<file path="config.mk">
export PLATFORM = ihp-sg13g2
export DESIGN_NAME = fft32_mdc_ctrl
export DESIGN_NICKNAME = d
export VERILOG_FILES = /design/src/rtl/fft32_pkg.sv /design/src/rtl/fft32_stage_dec.sv /design/src/rtl/fft32_mdc_ctrl.sv
export SDC_FILE = /design/constraint.sdc
export NUM_CORES = 1
export LEC_CHECK = 0
export BUFFER_PORTS_ARGS = -buffer_cell sg13g2_buf_1
export CAP_MARGIN = 40
export CORE_AREA = 18 18 81 84
export DETAILED_ROUTE_END_ITERATION = 16
export DIE_AREA = 0 0 99 102
export MAX_ROUTING_LAYER = Metal4
export PLACE_DENSITY = 0.64
export SLEW_MARGIN = 20
export SYNTH_ARGS = -nofsm -noshare
export SYNTH_HDL_FRONTEND = slang
export SYNTH_SLANG_ARGS = --single-unit
</file>
<file path="constraint.sdc">
create_clock -name clk -period 2.2 [get_ports clk]
set_clock_uncertainty 0.15 [all_clocks]
set_input_delay 0.11 -clock clk [delete_from_list [all_inputs] [get_ports clk]]
set_output_delay 0.11 -clock clk [all_outputs]
set_load 0.005 [all_outputs]
</file>
<file path="src/rtl/fft32_pkg.sv">
// Shared constants and types for the 32-point MDC FFT controller.
package fft32_pkg;
  localparam int N_PTS = 32;
  localparam int CNT_W = 6;
  localparam int N_STG = 5;

  // Commutator delays for stages 1..4, index 0 = stage 1.
  localparam logic [3:0][3:0] STG_DLY = {4'd1, 4'd2, 4'd4, 4'd8};

  // Stage start offset: running sum of commutator delay plus one butterfly cycle.
  function automatic logic [5:0] stg_off(input int k);
    logic [5:0] o;
    o = '0;
    for (int i = 0; i < k; i++) o = o + 6'(STG_DLY[i]) + 6'd1;
    return o;
  endfunction

  localparam logic [N_STG-1:0][5:0] STG_OFF =
    {stg_off(4), stg_off(3), stg_off(2), stg_off(1), stg_off(0)};

  typedef enum logic [1:0] {IDLE, RUN, FLUSH} state_e;
endpackage

</file>
<file path="src/rtl/fft32_stage_dec.sv">
// Per-stage window decode: active while the master count is inside this stage's 16-pair window.
module fft32_stage_dec #(
  parameter int CNT_W  = 6,
  parameter int LEN    = 16,
  parameter int ADDR_W = 4
) (
  input  logic [CNT_W-1:0]  cnt,
  input  logic [CNT_W-1:0]  off,
  input  logic              en,
  output logic              active,
  output logic [ADDR_W-1:0] loc
);
  logic [CNT_W-1:0] diff;

  assign diff   = cnt - off;
  assign active = en && (cnt >= off) && (diff < CNT_W'(LEN));
  assign loc    = active ? diff[ADDR_W-1:0] : '0;
endmodule

</file>
<file path="src/rtl/fft32_mdc_ctrl.sv">
// Frame controller for a 32-point radix-2 MDC FFT: master count, FSM and per-stage twiddle/commutator decode.
module fft32_mdc_ctrl #(
  parameter int N_PTS = fft32_pkg::N_PTS,
  parameter int CNT_W = fft32_pkg::CNT_W
) (
  input  logic       clk,
  input  logic       rst_n,
  input  logic       start,
  input  logic       in_valid,
  output logic       in_ready,
  output logic       pipe_en,
  output logic [3:0] rom_16_counter,
  output logic [2:0] rom_8_counter,
  output logic [1:0] rom_4_counter,
  output logic [0:0] rom_2_counter,
  output logic [3:0] sw_sel,
  output logic       out_valid,
  output logic       frame_done
);
  import fft32_pkg::*;

  localparam int HALF = N_PTS / 2;

  state_e           state, state_nxt;
  logic [CNT_W-1:0] cnt, cnt_nxt;
  logic [N_STG-1:0] act;
  logic [3:0]       loc_last;
  logic             run, last;

  assign run  = (state != IDLE);
  // Last output pair: final slot of the stage-5 window.
  assign last = act[N_STG-1] && (loc_last == 4'hF);

  always_ff @(posedge clk or negedge rst_n) begin
    if (!rst_n) begin
      state <= IDLE;
      cnt   <= '0;
    end else begin
      state <= state_nxt;
      cnt   <= cnt_nxt;
    end
  end

  always_comb begin
    state_nxt  = state;
    cnt_nxt    = cnt;
    in_ready   = 1'b0;
    pipe_en    = 1'b0;
    frame_done = 1'b0;
    case (state)
      IDLE: begin
        in_ready = 1'b1;
        if (start) begin
          state_nxt = RUN;
          cnt_nxt   = '0;
        end
      end
      RUN: begin
        in_ready = 1'b1;
        pipe_en  = in_valid;
        if (in_valid) begin
          cnt_nxt = cnt + CNT_W'(1);
          if (cnt == CNT_W'(HALF - 1)) state_nxt = FLUSH;
        end
      end
      FLUSH: begin
        pipe_en = 1'b1;
        if (last) begin
          frame_done = 1'b1;
          state_nxt  = IDLE;
          cnt_nxt    = '0;
        end else begin
          cnt_nxt = cnt + CNT_W'(1);
        end
      end
      default: begin
        state_nxt = IDLE;
        cnt_nxt   = '0;
      end
    endcase
  end

  // Stage k address width is 5-k bits; its commutator select is the address MSB.
  for (genvar g = 0; g < N_STG; g++) begin : g_stg
    localparam int AW = (g < N_STG - 1) ? N_STG - 1 - g : 4;
    logic [AW-1:0] loc;

    fft32_stage_dec #(.CNT_W(CNT_W), .LEN(HALF), .ADDR_W(AW)) u_dec (
      .cnt    (cnt),
      .off    (CNT_W'(STG_OFF[g])),
      .en     (run),
      .active (act[g]),
      .loc    (loc)
    );

    if (g < N_STG - 1) begin : g_sw
      assign sw_sel[g] = loc[AW-1];
    end

    case (g)
      0:       begin : g_rom assign rom_16_counter = loc; end
      1:       begin : g_rom assign rom_8_counter  = loc; end
      2:       begin : g_rom assign rom_4_counter  = loc; end
      3:       begin : g_rom assign rom_2_counter  = loc; end
      default: begin : g_rom assign loc_last       = loc; end
    endcase
  end

  assign out_valid = pipe_en && act[N_STG-1];
endmodule

</file>
<file path="ihp-sg13g2_excerpts/config.mk">
# Excerpt of ihp-sg13g2/config.mk
# A value set with ?= is a default, which the design's own settings replace.
export DONT_USE_CELLS += \
sg13g2_lgcp_1 \
sg13g2_sighold \
sg13g2_slgcp_1 \
sg13g2_dfrbp_2
export CORE_MARGIN ?= 17.5
export PLACE_DENSITY ?= 0.65
export MIN_ROUTING_LAYER    ?= Metal2
export MAX_ROUTING_LAYER    ?= Metal5
</file>
<file path="ihp-sg13g2_excerpts/tech.lef">
# Excerpt of ihp-sg13g2/lef/sg13g2_tech.lef
LAYER Metal1
  TYPE ROUTING ;
  DIRECTION HORIZONTAL ;
  PITCH 0.42 ;
  WIDTH 0.16 ;
END Metal1
LAYER Metal2
  TYPE ROUTING ;
  DIRECTION VERTICAL ;
  PITCH 0.48 ;
  WIDTH 0.20 ;
END Metal2
LAYER Metal3
  TYPE ROUTING ;
  DIRECTION HORIZONTAL ;
  PITCH 0.42 ;
  WIDTH 0.20 ;
END Metal3
LAYER Metal4
  TYPE ROUTING ;
  DIRECTION VERTICAL ;
  PITCH 0.48 ;
  WIDTH 0.20 ;
END Metal4
LAYER Metal5
  TYPE ROUTING ;
  DIRECTION HORIZONTAL ;
  PITCH 0.42 ;
  WIDTH 0.20 ;
END Metal5
# Excerpt of ihp-sg13g2/lef/sg13g2_stdcell.lef
SITE CoreSite
  CLASS CORE ;
  SIZE 0.48 BY 3.78 ;
END CoreSite
</file>
<file path="ihp-sg13g2_excerpts/setRC.tcl">
# Excerpt of ihp-sg13g2/setRC.tcl
# Resistance in kohm and capacitance in pF, per um of wire. Final timing uses extracted values instead.
set_layer_rc -layer Metal2 -resistance 2.53519E-03 -capacitance 1.69121E-04
set_layer_rc -layer Metal3 -resistance 1.54329E-03 -capacitance 1.82832E-04
set_layer_rc -layer Metal4 -resistance 6.31424E-04 -capacitance 1.66454E-04
set_layer_rc -layer Metal5 -resistance 6.84051E-04 -capacitance 8.57431E-05
set_wire_rc -signal -resistance 2.07259E-03 -capacitance 1.73072E-04
set_wire_rc -clock -resistance 2.48603E-03 -capacitance 1.44812E-04
</file>
<file path="ihp-sg13g2_excerpts/cells.lib">
/* Excerpt of the cell library that the flow read, with its values unchanged. It holds, for a
   selection of cell families, the type with the most total area after synthesis (run 1). Some cells
   of the worst setup path after layout (run 1) are included. Delay tables are given for some arcs
   of that path. Other cells, attributes and tables are omitted. */
/* ihp-sg13g2/lib/sg13g2_stdcell_typ_1p20V_25C.lib */
library (sg13g2_stdcell_typ_1p20V_25C) {
  delay_model : table_lookup;
  capacitive_load_unit (1,pf);
  leakage_power_unit : "1pW";
  time_unit : "1ns";
  voltage_unit : "1V";
  nom_temperature : 25;
  nom_voltage : 1.2;
  operating_conditions (sg13g2_stdcell_typ_1p20V_25C) {
    process : 1;
    temperature : 25;
    voltage : 1.2;
  }
  lu_table_template (TIMING_DELAY_7x7ds1) {
    variable_1 : input_net_transition;
    variable_2 : total_output_net_capacitance;
  }
  cell (sg13g2_a21oi_1) {
    area : 9.072;
    cell_leakage_power : 114.477;
    pin (Y) {
      direction : "output";
      function : "!((A1*A2)+B1)";
    }
    pin (A1) {
      direction : "input";
      capacitance : 0.00301392;
    }
    pin (A2) {
      direction : "input";
      capacitance : 0.00304949;
    }
    pin (B1) {
      direction : "input";
      capacitance : 0.00287829;
    }
  }
  cell (sg13g2_buf_1) {
    area : 7.2576;
    pin (X) {
      direction : "output";
      function : "A";
      timing () {
        related_pin : "A";
        timing_sense : positive_unate;
        timing_type : combinational;
        cell_fall (TIMING_DELAY_7x7ds1) {
          index_1 ("0.0186, 0.0966, 0.174, 0.3294, 0.6408, 1.263, 2.5074");
          index_2 ("0.001, 0.0234, 0.039, 0.0648, 0.108, 0.18, 0.3");
          values ( \
            "0.0526983, 0.107891, 0.142774, 0.200168, 0.296146, 0.455843, 0.722237", \
            "0.0854813, 0.142136, 0.177085, 0.234525, 0.330515, 0.491617, 0.756459", \
            "0.105421, 0.163464, 0.198522, 0.256115, 0.352066, 0.511884, 0.778005", \
            "0.132725, 0.194589, 0.229552, 0.287209, 0.383192, 0.54323, 0.809102", \
            "0.16867, 0.237272, 0.27227, 0.32979, 0.425438, 0.585066, 0.851331", \
            "0.212305, 0.292907, 0.329177, 0.387075, 0.482603, 0.641712, 0.908017", \
            "0.262584, 0.362418, 0.402889, 0.463657, 0.559591, 0.719389, 0.985341" \
          );
        }
      }
    }
    pin (A) {
      direction : "input";
      capacitance : 0.00226339;
    }
  }
  cell (sg13g2_dfrbpq_1) {
    area : 48.9888;
    cell_leakage_power : 510.516;
    pin (Q) {
      direction : "output";
      function : "IQ";
    }
    pin (CLK) {
      direction : "input";
      capacitance : 0.00276968;
    }
    pin (D) {
      direction : "input";
      capacitance : 0.00141962;
    }
    pin (RESET_B) {
      direction : "input";
      capacitance : 0.00508666;
    }
    ff (IQ,IQN) {
      clear : "RESET_B'";
      clocked_on : "CLK";
      next_state : "D";
    }
  }
  cell (sg13g2_nor3_1) {
    area : 9.072;
    cell_leakage_power : 95.0841;
    pin (Y) {
      direction : "output";
      function : "!(A+B+C)";
      timing () {
        related_pin : "B";
        timing_sense : negative_unate;
        timing_type : combinational;
        cell_rise (TIMING_DELAY_7x7ds1) {
          index_1 ("0.0186, 0.0966, 0.174, 0.3294, 0.6408, 1.263, 2.5074");
          index_2 ("0.001, 0.0234, 0.039, 0.0648, 0.108, 0.18, 0.3");
          values ( \
            "0.0713288, 0.270165, 0.406929, 0.632144, 1.00944, 1.63824, 2.68612", \
            "0.0964829, 0.298894, 0.436026, 0.66196, 1.03993, 1.66866, 2.71678", \
            "0.112423, 0.325133, 0.462346, 0.688677, 1.06671, 1.69619, 2.74478", \
            "0.133441, 0.375226, 0.51581, 0.743072, 1.12124, 1.75103, 2.80035", \
            "0.161297, 0.45986, 0.614888, 0.851935, 1.23404, 1.86441, 2.91316", \
            "0.203621, 0.587076, 0.772111, 1.03961, 1.44614, 2.08793, 3.13766", \
            "0.268895, 0.768212, 1.00489, 1.33168, 1.80298, 2.50073, 3.58586" \
          );
        }
      }
    }
    pin (A) {
      direction : "input";
      capacitance : 0.00301098;
    }
    pin (B) {
      direction : "input";
      capacitance : 0.00302226;
    }
    pin (C) {
      direction : "input";
      capacitance : 0.00289876;
    }
  }
  cell (sg13g2_or2_1) {
    area : 9.072;
    pin (X) {
      direction : "output";
      function : "(A+B)";
      timing () {
        related_pin : "B";
        timing_sense : positive_unate;
        timing_type : combinational;
        cell_fall (TIMING_DELAY_7x7ds1) {
          index_1 ("0.0186, 0.0966, 0.174, 0.3294, 0.6408, 1.263, 2.5074");
          index_2 ("0.001, 0.0234, 0.039, 0.0648, 0.108, 0.18, 0.3");
          values ( \
            "0.0860163, 0.150795, 0.186651, 0.244755, 0.340859, 0.500857, 0.767174", \
            "0.117977, 0.183621, 0.219802, 0.277703, 0.373874, 0.533891, 0.800031", \
            "0.140645, 0.207804, 0.244218, 0.302437, 0.398807, 0.558768, 0.825166", \
            "0.173712, 0.24389, 0.280525, 0.338969, 0.435678, 0.595908, 0.862273", \
            "0.219241, 0.296161, 0.333912, 0.39195, 0.488291, 0.648049, 0.914875", \
            "0.278542, 0.368128, 0.406942, 0.465618, 0.561354, 0.720658, 0.987016", \
            "0.355177, 0.464747, 0.507278, 0.568846, 0.667107, 0.827075, 1.09223" \
          );
        }
      }
    }
    pin (A) {
      direction : "input";
      capacitance : 0.00246875;
    }
    pin (B) {
      direction : "input";
      capacitance : 0.00229712;
    }
  }
  cell (sg13g2_xnor2_1) {
    area : 14.5152;
    cell_leakage_power : 194.767;
    pin (Y) {
      direction : "output";
      function : "!(A^B)";
    }
    pin (A) {
      direction : "input";
      capacitance : 0.00562179;
    }
    pin (B) {
      direction : "input";
      capacitance : 0.00508831;
    }
  }
}
</file>
* The excerpt's cells in the synthesized netlist (run 1) *
instances and area
  cell type         count  area (um2)
  dfrbpq_1          8      391.9
  nor3_1            12     108.9
  a21oi_1           9      81.6
  xnor2_1           5      72.6
  buf_1             5      36.3
  or2_1             2      18.1
  other types (21)  62     593.2
  all cells         103    1,302.6

* Cell delays on the worst setup path of the routed design (run 1) *
Extracted parasitics: loads include the wires, and delays are computed at the effective capacitance, not at the whole load.

launch
  path kind = register to output
  clock arrival at the launching flip-flop = 0.1480 ns

arcs
  cell type  pins      transitions   wire delay to the input (ns)  input transition (ns)  load (pF)  arc delay (ns)
  dfrbpq_1   CLK -> Q  rise -> rise  0.0000                        0.0434                 0.0144     0.2074
  buf_1      A -> X    rise -> rise  0.0001                        0.0670                 0.0353     0.1692
  nor2_1     B -> Y    rise -> fall  0.0005                        0.1492                 0.0161     0.1128
  or2_1      B -> X    fall -> fall  0.0002                        0.0842                 0.0148     0.1531
  buf_1      A -> X    fall -> fall  0.0002                        0.0624                 0.0278     0.1367
  nor3_1     B -> Y    fall -> rise  0.0003                        0.0921                 0.0067     0.1466
  buf_1      A -> X    rise -> rise  0.0001                        0.1231                 0.0071     0.1081

end of the path
  data arrival time = 1.1833 ns
  data required time = 1.9400 ns
  path slack = 0.7567 ns

==> impl_metrics.py, run 1 <==
metrics = {
    "clock_tree": {
        "cts_inserted_buffers": 3,
        "cts.sinks": 8,
        "cts_resized": 0,
        "cts_tree": "done",
        "cts.clk_slew.worst_paths_ns": 0.04,
        "clock-root-buffer": "buf_2",
        "clk_latency_ns": 0.15,
        "cts_buffer_depth": 2,
        "postCtsSetupRepairBufs": 0,
        "hold_buffers": 0,
        "h-tree-depth": 1,
    },
    "final_layout": {
        "instances_no_fill": 123,
        "fin_nets": 129,
        "antenna_cells": 0,
        "syn2layout_area_growth_pct": 9.75,
        "drive_gt1_frac": 0.0407,
        "design_area_um2": 1430,
    },
    "timing": {
        "hold_viol_final": 0,
        "tns_ns": 0,
        "maxSlewHeadroom": 0.910,
        "tightest_slew_ns": 0.225,
        "fin_crit_ns": 1.44,
        "period_share": 0.656,
        "rsz0062_at_grt": "false",
        "drv_fanout": 0,
        "max_freq_mhz": 693,
        "finalSetupViolations": 0,
        "drv_slew": 0,
    },
    "logic_synthesis": {
        "syn-cell-area_um2": 1300,
        "syn-instance-count": 103,
        "post_synth_num_cell_types": 27,
        "ys_seq_area_frac": 0.301,
        "ys_ff_latch": 8,
        "syn_avg_cell_area_um2": 12.6,
        "yosys_warnings": 1,
        "syn_nets": 107,
    },
    "placement": {
        "dp.cells": 120,
        "gp_congestion": 0.572,
        "placed_cell_area_um2": 1400,
        "port_buffers": 21,
        "dp_hpwl_um": 2250,
    },
    "floorplanning": {
        "die_x_um": 99,
        "ios": 22,
        "tapCellCount": 0,
        "start_util": 0.325,
        "core_area_um2": 4010,
        "die_h_um": 102,
        "dieArea_um2": 10100,
        "row_count": 17,
    },
    "setup_path": {
        "cp_common_cell": "buf_1",
        "cp-start-kind": "flop",
        "crit_slowest_cell": "dfrbpq_1",
        "path_class": "flop to output pin",
        "crit_chain": "buf_1 -> nor2_1 -> or2_1 -> buf_1 -> nor3_1 -> buf_1",
        "worstPathArrival_ns": 1.18,
        "critPathMaxFanout": 8,
        "cpPeakStageDelay_ns": 0.21,
        "cp-end-kind": "output pin",
        "required_ns": 1.94,
    },
    "pwr": {
        "swShare": 0.407,
        "internal_power_w": 0.000508,
        "switchingPower_w": 0.000349,
        "powerDensity_nw_per_um2": 599,
        "seqPwrFrac": 0.394,
        "pwr-share-clk": 0.064,
        "comb_power_share": 0.542,
        "cellLeakagePower_nw": 163,
        "vdd_drop_max_mv": 4.86,
    },
    "route": {
        "dr.pass1.iters": 4,
        "drc": 0,
        "detail-route-antenna-nets": 0,
        "viasPerCell": 6.06,
        "drtIter0Drc": 59,
        "vias": 745,
        "wl_per_cell_um": 22.5,
        "wirelength_um": 2770,
    },
    "global_route": {
        "overflow": 0,
        "antenna_found_initial": 0,
        "grt_first_pass_wirelength_um": 4670,
        "track_usage": 0.0569,
        "grt_pass1_vias": 767,
        "grt_max_degree": 9,
    },
    "min_path": {
        "worstHoldPathType": "input port to flop",
    },
    "flow_run": {
        "cap_violations": 0,
    },
    "run_status": {
        "run_status": "completed",
    },
}
-- cell families (layout without fill, tap and decap cells) --
logic type,Yosys count,after routing,synth area share
AND/OR/NAND/NOR,50,50,0.348
multiplexers,3,3,0.0418
flip-flops,8,8,0.301
buffers and inverters,18,38,0.109
XOR/XNOR,6,6,0.0669
AO/OA/AOI/OAI,18,18,0.134
-- worst paths after layout --
| check | from | to | slack (ns) | cells past startpoint |
|---|---|---|---|---|
| setup / recovery | state[0]$_DFFE_PN0P_ | rom_8_counter[0] | 0.76 | 6 |
| hold / removal | start | cnt[5]$_DFFE_PN0P_ | 0.11 | 4 |
| setup reg to reg | state[0]$_DFFE_PN0P_ | cnt[1]$_DFFE_PN0P_ | 0.87 | 5 |
| hold reg to reg | state[1]$_DFFE_PN0P_ | state[0]$_DFFE_PN0P_ | 0.21 | 1 |
| max in group asynchronous | rst_n | cnt[0]$_DFFE_PN0P_ | 1.71 | 1 |
| min in group asynchronous | rst_n | cnt[1]$_DFFE_PN0P_ | 0.16 | 1 |
-- per-layer routing --
layer   vias to the layer above  wire (um)  track usage
Metal3                        6       1140       0.0606
Metal5                        -          0            -
Metal2                      340       1600        0.109
Metal1                      399          -            -
Metal4                        0         18            0
-- cell type report --
class,count,area [um^2]
multi-input combinational,77,769
inverter,8,45.4
sequential,8,392
clock buffer,3,27.2
timing repair buffer,27,196
fill,279,2580
-- metrics by stage --
stage | util | total power [W] | hold slack [ns] | worst slack [ns]
2_1_floorplan | - | 0.000670 | 0.0570 | 1.14
6_report | 0.357 | 0.000857 | 0.111 | 0.757
3_3_place_gp | 0.350 | 0.000797 | 0.190 | 0.908
3_5_place_dp | 0.350 | 0.000804 | 0.197 | 0.935
4_1_cts | 0.357 | 0.000860 | 0.0990 | 0.763
5_1_grt | 0.357 | 0.000937 | 0.133 | 0.628
-- worst max-delay path: cells and delay by family (launching register included) --
kind / cells / cell delay [ns]
flip-flops: 1 / 0.21
AND/OR/NAND/NOR: 3 / 0.41
buffers and inverters: 3 / 0.42
-- layout by cell type, fill, tap and decap left out --
cell	n
mux2_1	3
and3_1	2
nand2_1	7
or2_1	2
nor4_1	1
dfrbpq_1	8
nand3_1	3
nor3_1	12
nand2b_2	1
xnor2_1	5
o21ai_1	5
and2_1	2
inv_1	7
a221oi_1	1
nand2b_1	3
a21oi_1	9
nor2_1	9
a22oi_1	3
buf_2	3
nand4_1	4
xor2_1	1
inv_2	1
nor2b_1	2
buf_1	27
nand3b_1	1
or3_1	1
-- state kept, by name, summed over array words and instances, names as in the netlist --
signal	flops
state	2
cnt	6
-- power by group through the flow --
stage	Clock, W	Sequential [W]	Combinational [W]
2_1_floorplan	0	0.000304	0.000366
3_3_place_gp	0	0.000337	0.000460
3_5_place_dp	0	0.000340	0.000464
4_1_cts	0.0000560	0.000337	0.000467
5_1_grt	0.0000653	0.000344	0.000528
6_report	0.0000548	0.000338	0.000464
-- Yosys cell counts, drive strengths merged --
cell,n,area [um^2]
nand4,4,43.5
nand3b,1,12.7
buf,10,96.2
xnor2,5,72.6
nor2b,2,18.1
and2,2,18.1
o21ai,5,45.4
or2,2,18.1
nand2,7,50.8
a221oi,1,14.5
nand3,3,27.2
and3,2,25.4
nand2b,4,41.7
a21oi,9,81.6
nor3,12,109
nor2,9,65.3
nor4,1,10.9
inv,8,45.4
or3,1,12.7
mux2,3,54.4
dfrbpq,8,392
a22oi,3,32.5
xor2,1,14.5
No activity file was read; power rests on OpenSTA's default activity.
==> inputs of run 2 (changes only) <==
==> constraint.sdc (replaced) <==
create_clock -name clk -period 1.35 [get_ports clk]
set_clock_uncertainty 0.15 [all_clocks]
set_input_delay 0.0675 -clock clk [delete_from_list [all_inputs] [get_ports clk]]
set_output_delay 0.0675 -clock clk [all_outputs]
set_load 0.005 [all_outputs]
==> impl_metrics.py, run 2 (synthesized netlist as in run 1, its figures left out) <==
metrics = {
    "run_status": {
        "run_status": "completed",
    },
    "min_path": {
        "worstHoldPathType": "input port to flop",
        "whs_path_depth": 4,
        "hp-start": "start",
        "min_to": "cnt[5]$_DFFE_PN0P_",
    },
    "floorplanning": {
        "die_h_um": 102,
        "tapCellCount": 0,
        "dieArea_um2": 10100,
        "core_area_um2": 4010,
        "start_util": 0.325,
        "row_count": 17,
        "ios": 22,
        "die_x_um": 99,
    },
    "clock_tree": {
        "clock-root-buffer": "buf_2",
        "cts.clk_slew.worst_paths_ns": 0.05,
        "cts_buffer_depth": 2,
        "cts.sinks": 8,
        "clk_latency_ns": 0.15,
        "h-tree-depth": 1,
        "cts_inserted_buffers": 3,
        "hold_buffers": 0,
        "cts_tree": "done",
        "cts_resized": 0,
        "postCtsSetupRepairBufs": 0,
    },
    "setup_path": {
        "r2r-end": "cnt[1]$_DFFE_PN0P_",
        "r2r_cells": 4,
        "worstPathArrival_ns": 1.02,
        "reg2reg_from": "state[0]$_DFFE_PN0P_",
        "path_class": "flop to output pin",
        "cp-start-kind": "flop",
        "cp-end-kind": "output pin",
        "crit_path_start": "cnt[4]$_DFFE_PN0P_",
        "r2r_setup_slack_ns": 0.21,
        "critPathMaxFanout": 6,
        "required_ns": 1.13,
    },
    "placement": {
        "placed_cell_area_um2": 1400,
        "dp.cells": 120,
        "gp_congestion": 0.559,
        "dp_hpwl_um": 2300,
        "port_buffers": 21,
    },
    "final_layout": {
        "drive_gt1_frac": 0.0732,
        "biggestRegsByFlops": "cnt (6), state (2)",
        "top_register": "cnt",
        "syn2layout_area_growth_pct": 11.0,
        "largest_reg_flops": 6,
        "fillers": 298,
        "fin_nets": 129,
        "antenna_cells": 0,
        "instances_no_fill": 123,
        "final_common_cell": "buf_1",
        "layout_common_cells": "buf_1, nor3_1, nor2_1, a21oi_1",
        "design_area_um2": 1450,
    },
    "timing": {
        "tns_ns": 0,
        "period_share": 0.920,
        "drv_fanout": 0,
        "tightest_slew_ns": 0.221,
        "max_freq_mhz": 805,
        "fin_crit_ns": 1.24,
        "finalSetupViolations": 0,
        "rsz0062_at_grt": "false",
        "hold_viol_final": 0,
        "maxSlewHeadroom": 0.912,
        "drv_slew": 0,
    },
    "global_route": {
        "grt_first_pass_wirelength_um": 4660,
        "track_usage": 0.0560,
        "grt_max_degree": 9,
        "overflow": 0,
        "antenna_found_initial": 0,
        "grt_pass1_vias": 762,
    },
    "route": {
        "dr.pass1.iters": 4,
        "wl_per_cell_um": 22.4,
        "detail-route-antenna-nets": 0,
        "viasPerCell": 6.28,
        "vias": 772,
        "wirelength_um": 2760,
        "drc": 0,
        "drtIter0Drc": 49,
    },
    "pwr": {
        "powerDensity_nw_per_um2": 973,
        "vdd_drop_max_mv": 3.02,
        "cellLeakagePower_nw": 158,
    },
    "flow_run": {
        "cap_violations": 0,
    },
}
[run 2: per-stage QoR]
stage | total power (W) | setup slack [ns] | hold WS, ns | utilization
global route | 0.00153 | 0.0106 | 0.0642 | 0.361
detailed placement | 0.00131 | 0.179 | 0.201 | 0.350
global placement | 0.00130 | 0.191 | 0.194 | 0.350
finish | 0.00141 | 0.108 | 0.0484 | 0.361
CTS | 0.00140 | 0.0624 | 0.0477 | 0.357
floorplan | 0.00109 | 0.290 | 0.0145 | -
[run 2: area by class of cell]
| cell class | count | area (um^2) | share of cell area |
|---|---|---|---|
| Sequential cell | 8 | 396 | 0.274 |
| Timing Repair Buffer | 27 | 198 | 0.137 |
| Inverter | 8 | 45.4 | 0.0314 |
| Clock buffer | 3 | 27.2 | 0.0188 |
| Multi-Input combinational cell | 77 | 780 | 0.540 |
[run 2: per-layer routing]
metal   wire [um]  global-route usage
Metal2       1520               0.102
Metal5          0                   -
Metal3       1180              0.0628
Metal4         65             0.00188
[run 2: power breakdown]
group	switching, W	internal [W]
clock	0.0000476	0.0000439
sequential	0.000106	0.000459
combinational	0.000420	0.000331
[run 2: worst max-delay path by stage]
stage / end / slack (ns) / cells past startpoint
floorplan: cnt[1]$_DFFE_PN0P_ / 0.29 / 5
global placement: cnt[1]$_DFFE_PN0P_ / 0.19 / 4
detailed placement: cnt[1]$_DFFE_PN0P_ / 0.18 / 4
CTS: frame_done / 0.06 / 6
global route: frame_done / 0.01 / 6
finish: frame_done / 0.11 / 6
[run 2: worst max-delay path, cell delays in order (launching register included)]
cell      delay [ns]
dfrbpq_1        0.23
buf_1           0.14
nand2b_1        0.13
nor4_2          0.11
o21ai_1         0.11
nor2_1          0.08
buf_1           0.08
==> inputs of run 3 (changes only) <==
--- a/config.mk
+++ b/config.mk
@@ -12,6 +12,7 @@
 export DIE_AREA = 0 0 99 102
 export MAX_ROUTING_LAYER = Metal4
 export PLACE_DENSITY = 0.64
+export SETUP_SLACK_MARGIN = 0.15
 export SLEW_MARGIN = 20
 export SYNTH_ARGS = -nofsm -noshare
 export SYNTH_HDL_FRONTEND = slang
==> impl_metrics.py, run 3 (synthesized netlist as in run 1, its figures left out) <==
metrics = {
    "setup_path": {
        "path_class": "flop to output pin",
        "worstPathArrival_ns": 0.99,
        "required_ns": 1.13,
        "critPathMaxFanout": 6,
        "cp-start-kind": "flop",
        "cp-end-kind": "output pin",
    },
    "final_layout": {
        "final_common_cell": "buf_1",
        "drive_gt1_frac": 0.206,
        "syn2layout_area_growth_pct": 24.8,
        "antenna_cells": 0,
        "fin_nets": 142,
        "largest_reg_flops": 6,
        "top_register": "cnt",
        "layout_common_cells": "buf_1, nor3_1, a21oi_1, buf_2",
        "instances_no_fill": 136,
        "biggestRegsByFlops": "cnt (6), state (2)",
        "design_area_um2": 1630,
    },
    "timing": {
        "finalSetupViolations": 0,
        "setup_ws_ns": 0.143,
        "tns_ns": 0,
        "period_share": 0.894,
        "hold_viol_final": 0,
        "rsz0062_at_grt": "true",
        "drv_fanout": 0,
        "fin_crit_ns": 1.21,
        "drv_slew": 0,
        "whs_ns": 0.0450,
        "maxSlewHeadroom": 0.907,
        "max_freq_mhz": 828,
        "tightest_slew_ns": 0.232,
    },
    "placement": {
        "dp.cells": 120,
        "gp_congestion": 0.559,
        "pre_cts_ws_ns": 0.179,
        "placed_cell_area_um2": 1400,
        "dp_hpwl_um": 2300,
        "port_buffers": 21,
    },
    "route": {
        "drc": 0,
        "drtIter0Drc": 49,
        "dr.pass1.iters": 4,
        "wirelength_um": 3050,
        "vias": 824,
        "wl_per_cell_um": 22.4,
        "detail-route-antenna-nets": 0,
        "viasPerCell": 6.06,
    },
    "floorplanning": {
        "die_x_um": 99,
        "ios": 22,
        "die_h_um": 102,
        "row_count": 17,
        "start_util": 0.325,
        "dieArea_um2": 10100,
        "core_area_um2": 4010,
        "tapCellCount": 0,
    },
    "pwr": {
        "swShare": 0.399,
        "seqPwrFrac": 0.363,
        "pwr-share-clk": 0.059,
        "switchingPower_w": 0.000631,
        "internal_power_w": 0.000951,
        "cellLeakagePower_nw": 151,
        "powerDensity_nw_per_um2": 973,
        "comb_power_share": 0.577,
        "vdd_drop_max_mv": 4.91,
    },
    "clock_tree": {
        "cts.sinks": 8,
        "hold_buffers": 0,
        "clk_latency_ns": 0.15,
        "cts_inserted_buffers": 3,
        "cts_buffer_depth": 2,
        "h-tree-depth": 1,
        "cts_tree": "done",
        "clock-root-buffer": "buf_2",
        "cts.clk_slew.worst_paths_ns": 0.05,
    },
    "run_status": {
        "run_status": "completed",
    },
    "flow_run": {
        "cap_violations": 0,
    },
    "global_route": {
        "grt_pass1_vias": 761,
        "grt_first_pass_wirelength_um": 4680,
        "overflow": 0,
        "antenna_found_initial": 0,
        "track_usage": 0.0563,
        "grt_max_degree": 9,
    },
    "min_path": {
        "worstHoldPathType": "input port to flop",
    },
}
## run 3: changes by cell type in the layout (fill, tap and decap cells not counted), moves of 3 or more
cell / previous run / this run
nor2_1: 9 / 6
dfrbpq_2: 2 / 7
nor2_2: 0 / 3
dfrbpq_1: 6 / 1
buf_2: 4 / 9
buf_1: 26 / 31
## run 3: area by class of cell
class / instances / area (um^2)
multi-input combinational: 77 / 806
inverter: 8 / 47.2
fill: 281 / 2380
timing repair buffer: 40 / 341
sequential: 8 / 405
clock buffer: 3 / 27.2
## run 3: through the flow
| stage | total power (W) | utilization |
|---|---|---|
| after global routing | 0.00170 | 0.405 |
| after global placement | 0.00130 | 0.350 |
| after floorplan | 0.00109 | - |
| final | 0.00158 | 0.405 |
| after CTS | 0.00142 | 0.359 |
| after detailed placement | 0.00131 | 0.350 |
## run 3: repair_timing
item                       in CTS  in global routing
setup endpoints to repair      14                 19
pin swaps                       1                  2
resized for setup               6                 18
setup buffers                   0                 13
## run 3: worst max-delay path: stages, from the launching register on
cell and delay (ns):
dfrbpq_2 0.20, buf_4 0.11, and2_1 0.12, nand2_1 0.08, xnor2_1 0.10, nor3_1 0.11, buf_2 0.12
## run 3: power groups by stage
| stage | registers [W] | logic, W | clock network, W |
|---|---|---|---|
| after global placement | 0.000555 | 0.000743 | 0 |
| after floorplan | 0.000496 | 0.000597 | 0 |
| after global routing | 0.000586 | 0.00101 | 0.000102 |
| after CTS | 0.000564 | 0.000762 | 0.0000940 |
| final | 0.000575 | 0.000914 | 0.0000939 |
| after detailed placement | 0.000562 | 0.000749 | 0 |
## run 3: metal layers
| metal | GRT usage | wire length [um] | part of all wire | vias up |
|---|---|---|---|---|
| Metal5 | - | 0 | 0 | - |
| Metal4 | 0.00188 | 117 | 0.038 | 0 |
| Metal2 | 0.102 | 1720 | 0.57 | 386 |
| Metal3 | 0.0628 | 1210 | 0.40 | 14 |
| Metal1 | - | - | - | 424 |
## run 3: final timing paths
path | start | end | slack [ns] | cells after the start
worst max-delay path | cnt[3]$_DFFE_PN0P_ | rom_4_counter[0] | 0.14 | 6
worst min-delay path | start | cnt[5]$_DFFE_PN0P_ | 0.05 | 4
worst max register to register | state[0]$_DFFE_PN0P_ | cnt[1]$_DFFE_PN0P_ | 0.22 | 4
worst min register to register | state[1]$_DFFE_PN0P_ | state[0]$_DFFE_PN0P_ | 0.16 | 1
max in group asynchronous | rst_n | cnt[0]$_DFFE_PN0P_ | 0.90 | 1
min in group asynchronous | rst_n | cnt[1]$_DFFE_PN0P_ | 0.12 | 1
